===== src/rtl/clk_div_multi.sv =====
// Multi-channel programmable clock divider: per-channel divided clock and period tick,
// runtime divisor updates taking effect at period boundaries, global phase restart.
module clk_div_multi #(
  parameter int unsigned NUM_CH      = 4,
  parameter int unsigned CNT_W       = 16,
  parameter int unsigned DEFAULT_DIV = 2,
  localparam int unsigned CH_W       = (NUM_CH > 1) ? $clog2(NUM_CH) : 1
) (
  input  logic              clk,
  input  logic              rst,
  input  logic              cfg_we,
  input  logic [CH_W-1:0]   cfg_ch,
  input  logic [CNT_W-1:0]  cfg_div,
  input  logic              sync_restart,
  output logic [NUM_CH-1:0] div_clk,
  output logic [NUM_CH-1:0] tick,
  output logic [NUM_CH-1:0] cfg_pending
);

  logic [NUM_CH-1:0][CNT_W-1:0] cnt_q, cnt_d;
  logic [NUM_CH-1:0][CNT_W-1:0] act_q, act_d;
  logic [NUM_CH-1:0][CNT_W-1:0] shd_q, shd_d;
  logic [NUM_CH-1:0]            pend_q, pend_d;
  logic [NUM_CH-1:0]            clk_q, clk_d;
  logic [NUM_CH-1:0]            tick_q, tick_d;
  // Low until the first edge after reset, which is treated as phase 0 of every channel.
  logic                         start_q, start_d;

  always_ff @(posedge clk or posedge rst) begin
    if (rst) begin
      start_q <= 1'b0;
      pend_q  <= '0;
      clk_q   <= '0;
      tick_q  <= '0;
      for (int i = 0; i < NUM_CH; i++) begin
        cnt_q[i] <= '0;
        act_q[i] <= CNT_W'(DEFAULT_DIV);
        shd_q[i] <= CNT_W'(DEFAULT_DIV);
      end
    end else begin
      start_q <= start_d;
      cnt_q   <= cnt_d;
      act_q   <= act_d;
      shd_q   <= shd_d;
      pend_q  <= pend_d;
      clk_q   <= clk_d;
      tick_q  <= tick_d;
    end
  end

  always_comb begin
    logic              wr;
    logic [CNT_W-1:0]  eff;
    start_d = 1'b1;
    cnt_d   = cnt_q;
    act_d   = act_q;
    shd_d   = shd_q;
    pend_d  = pend_q;
    clk_d   = '0;
    tick_d  = '0;
    for (int i = 0; i < NUM_CH; i++) begin
      // Out-of-range channel numbers match no channel and are dropped.
      wr  = cfg_we && (cfg_ch == CH_W'(i));
      eff = wr ? cfg_div : shd_q[i];
      if (sync_restart || !start_q || (act_q[i] < CNT_W'(2)) ||
          (cnt_q[i] == act_q[i] - CNT_W'(1))) begin
        // Phase 0 edge: restart, idle/every-cycle channel, or period wrap.
        act_d[i]  = eff;
        shd_d[i]  = eff;
        cnt_d[i]  = '0;
        pend_d[i] = 1'b0;
      end else begin
        cnt_d[i]  = cnt_q[i] + CNT_W'(1);
        shd_d[i]  = eff;
        pend_d[i] = pend_q[i] | wr;
      end

      // Outputs for the phase being entered on this edge.
      if (act_d[i] == CNT_W'(1)) begin
        tick_d[i] = 1'b1;
      end else if (act_d[i] != '0) begin
        clk_d[i]  = {1'b0, cnt_d[i]} < (({1'b0, act_d[i]} + (CNT_W+1)'(1)) >> 1);
        tick_d[i] = (cnt_d[i] == act_d[i] - CNT_W'(1));
      end
    end
  end

  assign div_clk     = clk_q;
  assign tick        = tick_q;
  assign cfg_pending = pend_q;

endmodule


===== config.mk =====
export PLATFORM = ihp-sg13g2
export DESIGN_NAME = clk_div_multi
export DESIGN_NICKNAME = d
export VERILOG_FILES = /design/src/rtl/clk_div_multi.sv
export SDC_FILE = /design/constraint.sdc
export NUM_CORES = 1
export LEC_CHECK = 0
export BUFFER_PORTS_ARGS = -buffer_cell sg13g2_buf_4
export CORE_MARGIN = 24
export CORE_UTILIZATION = 52
export CTS_CLUSTER_SIZE = 5
export DETAILED_ROUTE_END_ITERATION = 6
export PLACE_DENSITY = 0.82
export SLEW_MARGIN = 15
export SYNTH_ARGS = -nofsm -noshare
export SYNTH_HDL_FRONTEND = slang
export SYNTH_SLANG_ARGS = --single-unit

===== constraint.sdc =====
create_clock -name clk -period 3.7 [get_ports clk]
set_input_delay 0.185 -clock clk [delete_from_list [all_inputs] [get_ports clk]]
set_output_delay 0.185 -clock clk [all_outputs]
set_load 0.1 [all_outputs]

== Word-level counts from Yosys, hierarchy flattened ==
Index checks and enable logic that the tools add are counted.
Word-level totals
  bits in latches: 0
  bits in registers: 205
  RAM bits: 0
  memories kept: 0
  bits of input ports: 22
  ROM bits: 0
  output and inout bits: 12
Cells by class
  add/sub/neg operators: 16
  bitwise gates (word level): 4
  divide/modulo/power cells: 0
  order comparisons: 8
  multiply operators: 0
  shifts and indexed selects: 0
  reductions and logical operators: 19
  multiplexer cells: 32
  equality and inequality tests: 15
Operator list (number)
  16-bit 2-to-1 mux: 12
  16-bit equality test: 8
  16-bit by 1-bit subtractor with 16-bit output, second input constant: 8
  16-bit by 1-bit adder with 17-bit output, second input constant: 4
  16-bit by 1-bit adder with 16-bit output, second input constant: 4
  16-bit by 1-bit equality test with 1-bit output, second input constant: 4
  16-bit < comparator: 4
  16-bit by 2-bit < comparator with 1-bit output, second input constant: 4
  16-bit nonzero test: 4
  1-bit 2-to-1 mux: 20
  1-bit logical OR: 9
  2-bit equality test, second input constant: 2
  1-bit logical AND: 4
  1-bit bitwise OR: 4
  2-bit by 1-bit equality test with 1-bit output, second input constant: 1
  2-bit logical NOT: 1
  1-bit logical NOT: 1

== Logic depth before layout (Yosys ltp) ==
Gate-level depths: netlist (run 1).
  depth in word-level cells: 9
  mapped depth: 23
  depth with buffers taken out: 17

== Worst setup path after synthesis (run 1) ==
No wires, ideal clock.
  kind: flip-flop to flip-flop
  start: register act_q[3] in the netlist's numbering
  end: register tick_q[0], in the netlist tick[0]
  library setup time: 0.134 ns
  arrival time: 2.765 ns
  path slack: 0.800 ns
  stages on the path, launching flop included: 22
  data required time: 3.566 ns
  cell sequence: dfrbpq_1 > buf_16 > nor4_2 > and4_1 > buf_8 > and3_1 > xnor2_1 > nand4_1 > nor4_2 > a21o_2 > buf_8 > mux2_1 > buf_1 > nor4_2 > nand4_1 > buf_4 > or2_1 > buf_4 > nor2_2 > mux2_1 > a22oi_1 > nor4_2
RTL lines
  from (decl): line 21  | logic [NUM_CH-1:0][CNT_W-1:0] act_q, act_d;
  from (signal, indexed assignment): line 37  | act_q[i] <= CNT_W'(DEFAULT_DIV);
  from (signal assigned): line 43  | act_q <= act_d;
  to (signal assigned): line 47  | tick_q <= tick_d;
  to (decl): line 25  | logic [NUM_CH-1:0] tick_q, tick_d;

== Worst setup path in the final report (run 1) ==
  start: register act_q[16] in the netlist's numbering
  end: register clk_q[1], in the netlist div_clk[1]
Between the ends
  longest elaborated chain between the ends: 8
  elaborated cells on any way between the ends: 13
RTL lines
  16-bit by 1-bit subtractor with 16-bit output or 16-bit by 2-bit < comparator with 1-bit output (tied branches): line 66, 65
  16-bit equality test or 1-bit logical OR (tied branches): line 66, 65
  1-bit logical OR: line 65  | if (sync_restart || !start_q || (act_q[i] < CNT_W'(2)) ||
  16-bit 2-to-1 mux: line 65
  16-bit by 1-bit adder with 17-bit output: line 82  | clk_d[i] = {1'b0, cnt_d[i]} < (({1'b0, act_d[i]} + (CNT_W+1)'(1)) >> 1);
  16-bit < comparator: line 82
  1-bit 2-to-1 mux: line 81  | end else if (act_d[i] != '0) begin
  1-bit 2-to-1 mux (*): line 79  | if (act_d[i] == CNT_W'(1)) begin
  via clk_d[1]: line 24  | logic [NUM_CH-1:0] clk_q, clk_d;
  to (signal assigned): line 46  | clk_q <= clk_d;
  to (decl): line 24
Mark *: on every way through the listed nets, which the timed path passes. The rest lies on a longest branch.

==> results of run 1 <==
[power by group through the flow]
stage               logic, W  registers [W]  clock network (W)
floorplan            0.00133        0.00340                  0
global placement     0.00138        0.00350                  0
detailed placement   0.00143        0.00351                  0
CTS                  0.00145        0.00349            0.00289
global route         0.00161        0.00352            0.00298
finish               0.00148        0.00350            0.00289
[cells in the final DEF, fill, tap and decap left out, types with 3 or more instances in the layout]
| cell | instances |
|---|---|
| nor2_2 | 3 |
| a21oi_1 | 101 |
| xnor2_1 | 121 |
| dfrbpq_1 | 205 |
| nand2b_1 | 63 |
| a22oi_1 | 35 |
| buf_2 | 7 |
| or2_1 | 38 |
| nor2_1 | 173 |
| nor4_2 | 13 |
| nand3_1 | 81 |
| and2_1 | 55 |
| a21o_1 | 30 |
| or4_1 | 13 |
| or3_1 | 24 |
| buf_16 | 48 |
| and4_1 | 25 |
| xor2_1 | 73 |
| buf_4 | 33 |
| nor2b_1 | 51 |
| nor3_2 | 7 |
| inv_2 | 3 |
| buf_8 | 10 |
| buf_1 | 105 |
| nand4_1 | 39 |
| o21ai_1 | 102 |
| mux2_1 | 160 |
| nor3_1 | 76 |
| nand3b_1 | 24 |
| and3_1 | 23 |
| nand2_1 | 131 |
| a221oi_1 | 28 |
| inv_1 | 101 |
| nor4_1 | 33 |
[layer usage]
layer   vias up  track usage (%)
Metal5        -                0
Metal4       16            0.648
Metal3      800             13.5
Metal2     7021             24.1
Metal1     7117                -
[area by class of cell]
type / count / area [um^2]
Inverter: 105 / 582
Fill cell: 3041 / 25900
Multi-Input combinational cell: 1527 / 17000
Clock buffer: 57 / 2390
Sequential cell: 205 / 10000
Tie cell: 1 / 7.26
Timing Repair Buffer: 146 / 1330
[final timing paths]
kind                                           from                  endpoint  slack [ns]  cells past startpoint
setup reg to reg                act_q[16]$_DFF_PP0_      div_clk[1]$_DFF_PP0_        0.25                     18
max in group asynchronous                       rst       cnt_q[37]$_DFF_PP0_        2.56                      7
min in group clk                        cfg_div[11]       shd_q[11]$_DFF_PP0_        0.12                      2
setup / recovery                act_q[16]$_DFF_PP0_      div_clk[1]$_DFF_PP0_        0.25                     18
hold reg to reg            cfg_pending[1]$_DFF_PP0_  cfg_pending[1]$_DFF_PP0_        0.30                      2
hold / removal                                  rst       act_q[15]$_DFF_PP0_        0.11                      2
[per-stage QoR]
step | area [um^2] | utilization, % | power (W) | hold slack, ns
floorplan | 30100 | - | 0.00474 | 0.270
global placement | 28900 | 50.4 | 0.00488 | 0.290
detailed placement | 28900 | 50.4 | 0.00494 | 0.293
CTS | 31300 | 54.6 | 0.00783 | 0.0898
global route | 31300 | 54.7 | 0.00811 | 0.0859
finish | 31300 | 54.7 | 0.00786 | 0.109
[critical path: cells and delay by family (launching register included)]
kind | cells | cell delay (ns)
flip-flops | 1 | 0.18
multiplexers | 2 | 0.35
AO/OA/AOI/OAI | 6 | 1.04
buffers and inverters | 3 | 0.49
AND/OR/NAND/NOR | 7 | 1.26
[flip-flops by register name, indices dropped and copies added (netlist names)]
name	count
act_q	64
cfg_pending	4
cnt_q	64
div_clk	4
shd_q	64
start_q	1
tick	4
[kinds of logic (layout without fill, tap and decap cells)]
group                  after synthesis  in the layout  share of synthesized area [%]
buffers and inverters              394            308                           10.3
AND/OR/NAND/NOR                    875            875                           27.2
multiplexers                       161            161                           9.71
flip-flops                         205            205                           33.3
AO/OA/AOI/OAI                      297            297                           10.0
other                                1              1                         0.0241
XOR/XNOR                           194            194                           9.35
[what timing repair did]
action,4_1_cts,5_1_grt
resized for setup,0,4
endpoints found under the setup margin,0,4
setup buffers,0,6
==> run metrics, run 1 <==
worst skew pair latency=between 0.3 and 0.4 ns; status=completed; Die Span Y=slightly below 300 um; LEAKAGE=approximately 1800 nW; sequential share of power=44.5%; CTS Buf Count=50; routed len/inst=29.8 um; DP Worst Slack=0.234 ns; Fin. Hold Viols=0; Clock Tree Buf Depth=3; Synth area leader=dfrbpq_1; Worst Skew=0.0125 ns; Metal4 WL=about 5000 um; syn_nets=2,149; actual slew at the worst max-slew pin=just under 0.7 ns; cells along the critical path=buf_1 > nand2b_2 > or3_1 > nor4_1 > mux2_1 > and4_1 > a21o_1 > buf_1 > buf_2 > mux2_1 > a221oi_1 > o21ai_1 > a221oi_1 > or4_1 > nand3_1 > and4_1 > o21ai_1 > a21oi_1; router iterations before antenna repair=5; vias in the first global route=about 14,000; GRT Total Usage=between 9 and 10%; Syn Inst Count=approximately 2,100; setup ws final=between 0.2 and 0.25 ns; TritonCTS clock tree=done; worst-path maximum fanout=8; CP required=roughly 3.9 ns; Slew HR=slightly above 70%; final setup fails=0; GRT overflow=0; total wire length=just over 60,000 um; Final #Nets=2,058; max cap viols=0; crit path max-delay cell type=a21o_1; DP HPWL=about 46,000 um; Port Buf Inserts=33; share of the synthesized area in the top cell type=between 30% and 40%; dominant cells by area after synthesis=dfrbpq_1 33%, mux2_1 9.6%, xnor2_1 5.8%; Max Fclk=between 0.2 and 0.3 GHz; Area Growth Syn to Fin=4.01%; die footprint=about 83,000 um^2; fin crit period=approximately 3.5 ns; crit path DAT=3.64 ns; top_reg_cell synth=dfrbpq_1; H-tree level count=3; switching portion of total power=a little under a quarter; RSZ-0062 raised after global routing=false; Max VDD drop=roughly 5.3 mV; Metal2 WL=between 30,000 and 40,000 um; RD Place Congestion=a little over 0.5; Slowest Stage Delay on Critical Path=about 0.24 ns; startpoint types=register; Fin Setup TNS=0 ns; # hold bufs at CTS=0; synth warn=1; Worst-path clk slew=0.02 ns; starting density of the core=about 53%; clock power share=36.7%; Rows=63; Crit Path Class=register to register; initial antenna violation count=0; Top Metal Used=Metal5; synthesized area=30,100 um^2; Commonest cells post-synth=205 x dfrbpq_1, 204 x buf_1, 173 x nor2_1; post-route ant nets=0; Tap Count=0; initial DRC count=approximately 1,200; synth unique cells=40; CTS Root Cell=buf_8; largest net degree at the start of global routing=9; first-pass GRT wire length=about 96,000 um; register area share after synthesis=33.3%; Avg Cell Area, Syn=roughly 14 um^2; Sink Count=205; Crit. End Element=register; Final Non-Filler Cells=2,041; DR vias/cell=~7.3; IO Count=34; core area=around 57,000 um^2; period utilization=between 90% and 100%; DRC Markers=0; Power Dens Cells=~250 nW/um^2; antenna cells=0; layout cell share with drive strength beyond 1=between 6 and 7%; total number of vias=between 10,000 and 15,000; register bit total from synthesis=~200; Switch Pwr=0.00188 W; most common cell in the netlist=dfrbpq_1; Post-Place Cells=~2,000; max-fanout violation count=0; combinational power share=roughly a fifth; Max Slew Vio Count=0; Die W=289 um; P_int=between 0.005 and 0.006 W; Worst Hold Class=input port to asynchronous set/reset pin; routed length on Metal3=~25,000 um
(Power assumes the default switching activity.)
==> run 2, diff against run 1 <==
--- a/config.mk
+++ b/config.mk
@@ -13,2 +13,3 @@
 export PLACE_DENSITY = 0.82
+export RECOVER_POWER = 100
 export SLEW_MARGIN = 15
--- a/constraint.sdc
+++ b/constraint.sdc
@@ -3,2 +3,2 @@
 set_output_delay 0.185 -clock clk [all_outputs]
-set_load 0.1 [all_outputs]
+set_load 0.01 [all_outputs]
==> run 2 against run 1 <==
Combinational power about the same; global-route usage stayed put; cell count did not move; final area down 0.39%; utilization decreased by 0.22 points; setup slack got worse by 0.024 ns; first-iteration DRC count is 2.2% lower; die area unchanged; clock power about the same; register-to-register slack got worse by 0.02 ns.
==> run metrics, run 2 (synthesis results as in run 1) <==
largest net degree at the start of global routing=9; Die W=approximately 290 um; Max Slew Vio Count=0; post-route ant nets=0; die footprint=approximately 83,000 um^2; router iterations before antenna repair=5; switching portion of total power=between 20% and 30%; # hold bufs at CTS=0; first-pass GRT wire length=95,500 um; max-fanout violation count=0; Fin Setup TNS=0 ns; GRT Total Usage=approximately 9.3%; Fin. Hold Viols=0; biggest regs=act_q x64, cnt_q x64, shd_q x64; RD Place Congestion=~0.5; start of the worst register-to-register path=act_q[33]$_DFF_PP1_; P_int=between 0.005 and 0.006 W; Port Buf Inserts=33; initial DRC count=approximately 1,200; worst-path maximum fanout=8; IO Count=34; Power Dens Cells=252 nW/um^2; antenna cells=0; Worst-path clk slew=~0.020 ns; Metal4 WL=around 4800 um; Worst Skew=between 0.01 and 0.015 ns; sequential share of power=between 40% and 50%; crit path DAT=~3.7 ns; Metal2 WL=31,000 um; DR vias/cell=between 7 and 8; combinational power share=18.8%; LEAKAGE=1830 nW; DP HPWL=about 46,000 um; routed len/inst=29.9 um; starting density of the core=a little over half; final setup fails=0; multi-input logic area=16,900 um^2; register area=roughly 10,000 um^2; TritonCTS clock tree=done; Max VDD drop=~5.3 mV; CTS Buf Count=50; commonest cells after routing, fill and taps aside=205 x dfrbpq_1, 174 x nor2_1, 161 x mux2_1; H-tree level count=3; Max Fclk=about 0.29 GHz; Sink Count=just over 200; DP Worst Slack=around 0.23 ns; worst skew pair latency=roughly 0.32 ns; commonest non-fill, non-tap cell in the layout=dfrbpq_1; vias in the first global route=between 10,000 and 15,000; total wire length=61,000 um; R2R cell count=16; routed length on Metal3=between 20,000 and 30,000 um; initial antenna violation count=0; Worst Setup SP=act_q[33]$_DFF_PP1_; hold path depth=2; Final Non-Filler Cells=~2,000; Hold Crit Start=cfg_div[11]; Die Span Y=a little under 300 um; fin crit period=approximately 3.5 ns; Top Metal Used=Metal5; Tap Count=0; Area Growth Syn to Fin=3.60%; Worst Hold Class=input port to register; status=completed; Slew HR=72.5%; core area=between 50,000 and 60,000 um^2; Crit Path Class=register to register; fillers=about 3,100; CTS Root Cell=buf_8; period utilization=94.0%; Power, Total=approximately 0.0079 W; actual slew at the worst max-slew pin=just under 0.7 ns; startpoint types=register; DRC Markers=0; CP required=3.87 ns; RSZ-0062 raised after global routing=false; Post-Place Cells=1,978; Switch Pwr=approximately 0.0019 W; max cap viols=0; layout cell share with drive strength beyond 1=a little over 5%; setup ws final=0.223 ns; Rows=between 60 and 70; Final #Nets=2,058; Crit. End Element=register; Clock Tree Buf Depth=3; total number of vias=between 15,000 and 20,000; clock power share=36.7%; GRT overflow=0
-- run 2: cell count changes in the layout (fill, tap and decap cells not counted), moves of 2 or more --
cell | previous run | this run
buf_4 | 33 | 18
buf_1 | 105 | 118
dlygate4sd2_1 | 0 | 3
inv_1 | 101 | 104
inv_2 | 3 | 0
nor4_1 | 33 | 35
nor4_2 | 13 | 11
-- run 2: cell type report --
cell class,instances,area share (%)
tie,1,0.0233
inverter,105,1.85
clock buffer,57,7.66
multi-input combinational,1527,54.3
timing repair buffer,146,3.97
sequential,205,32.2
-- run 2: what timing repair did --
item                       in CTS  in global routing
resized for setup               0                  4
setup endpoints to repair       0                  4
hold endpoints to repair        0                  0
setup buffers                   0                  6
-- run 2: path summary, 6_finish.rpt --
path                                                 end  slack (ns)
worst max register to register      div_clk[2]$_DFF_PP0_        0.22
max in group asynchronous            cnt_q[37]$_DFF_PP0_        2.37
worst min register to register  cfg_pending[1]$_DFF_PP0_        0.29
worst max-delay path                div_clk[2]$_DFF_PP0_        0.22
worst min-delay path                 shd_q[11]$_DFF_PP0_        0.12
min in group asynchronous            act_q[15]$_DFF_PP0_        0.30
-- run 2: per-stage QoR --
stage,util (%),cell area [um^2],hold WS [ns]
floorplan,-,30100,0.270
global placement,50.4,28900,0.290
detailed placement,50.4,28900,0.293
CTS,54.6,31300,0.0898
global route,54.5,31200,0.0917
finish,54.5,31200,0.118
-- run 2: power groups by stage --
stage / sequential [W] / clock, W / combinational [W]
2_1_floorplan: 0.00340 / 0 / 0.00133
3_3_place_gp: 0.00350 / 0 / 0.00138
3_5_place_dp: 0.00351 / 0 / 0.00142
4_1_cts: 0.00349 / 0.00289 / 0.00145
5_1_grt: 0.00352 / 0.00298 / 0.00160
6_report: 0.00350 / 0.00289 / 0.00147
-- run 2: per-layer routing --
metal	up-vias	GRT usage [%]
Metal1	7115	-
Metal2	7089	24.1
Metal3	792	13.5
Metal4	25	0.648
Metal5	-	0
-- run 2: worst max-delay path, cell delays in order (launching register included) --
cell,delay (ns)
dfrbpq_1,0.25
nor2b_1,0.26
nand2_1,0.11
mux2_1,0.14
nor4_1,0.27
and4_1,0.23
and4_1,0.28
nor2_1,0.22
a221oi_1,0.42
nand4_1,0.28
buf_1,0.20
nor2_1,0.15
or4_1,0.12
nand4_1,0.12
o21ai_1,0.11
nand2_1,0.07
o21ai_1,0.11
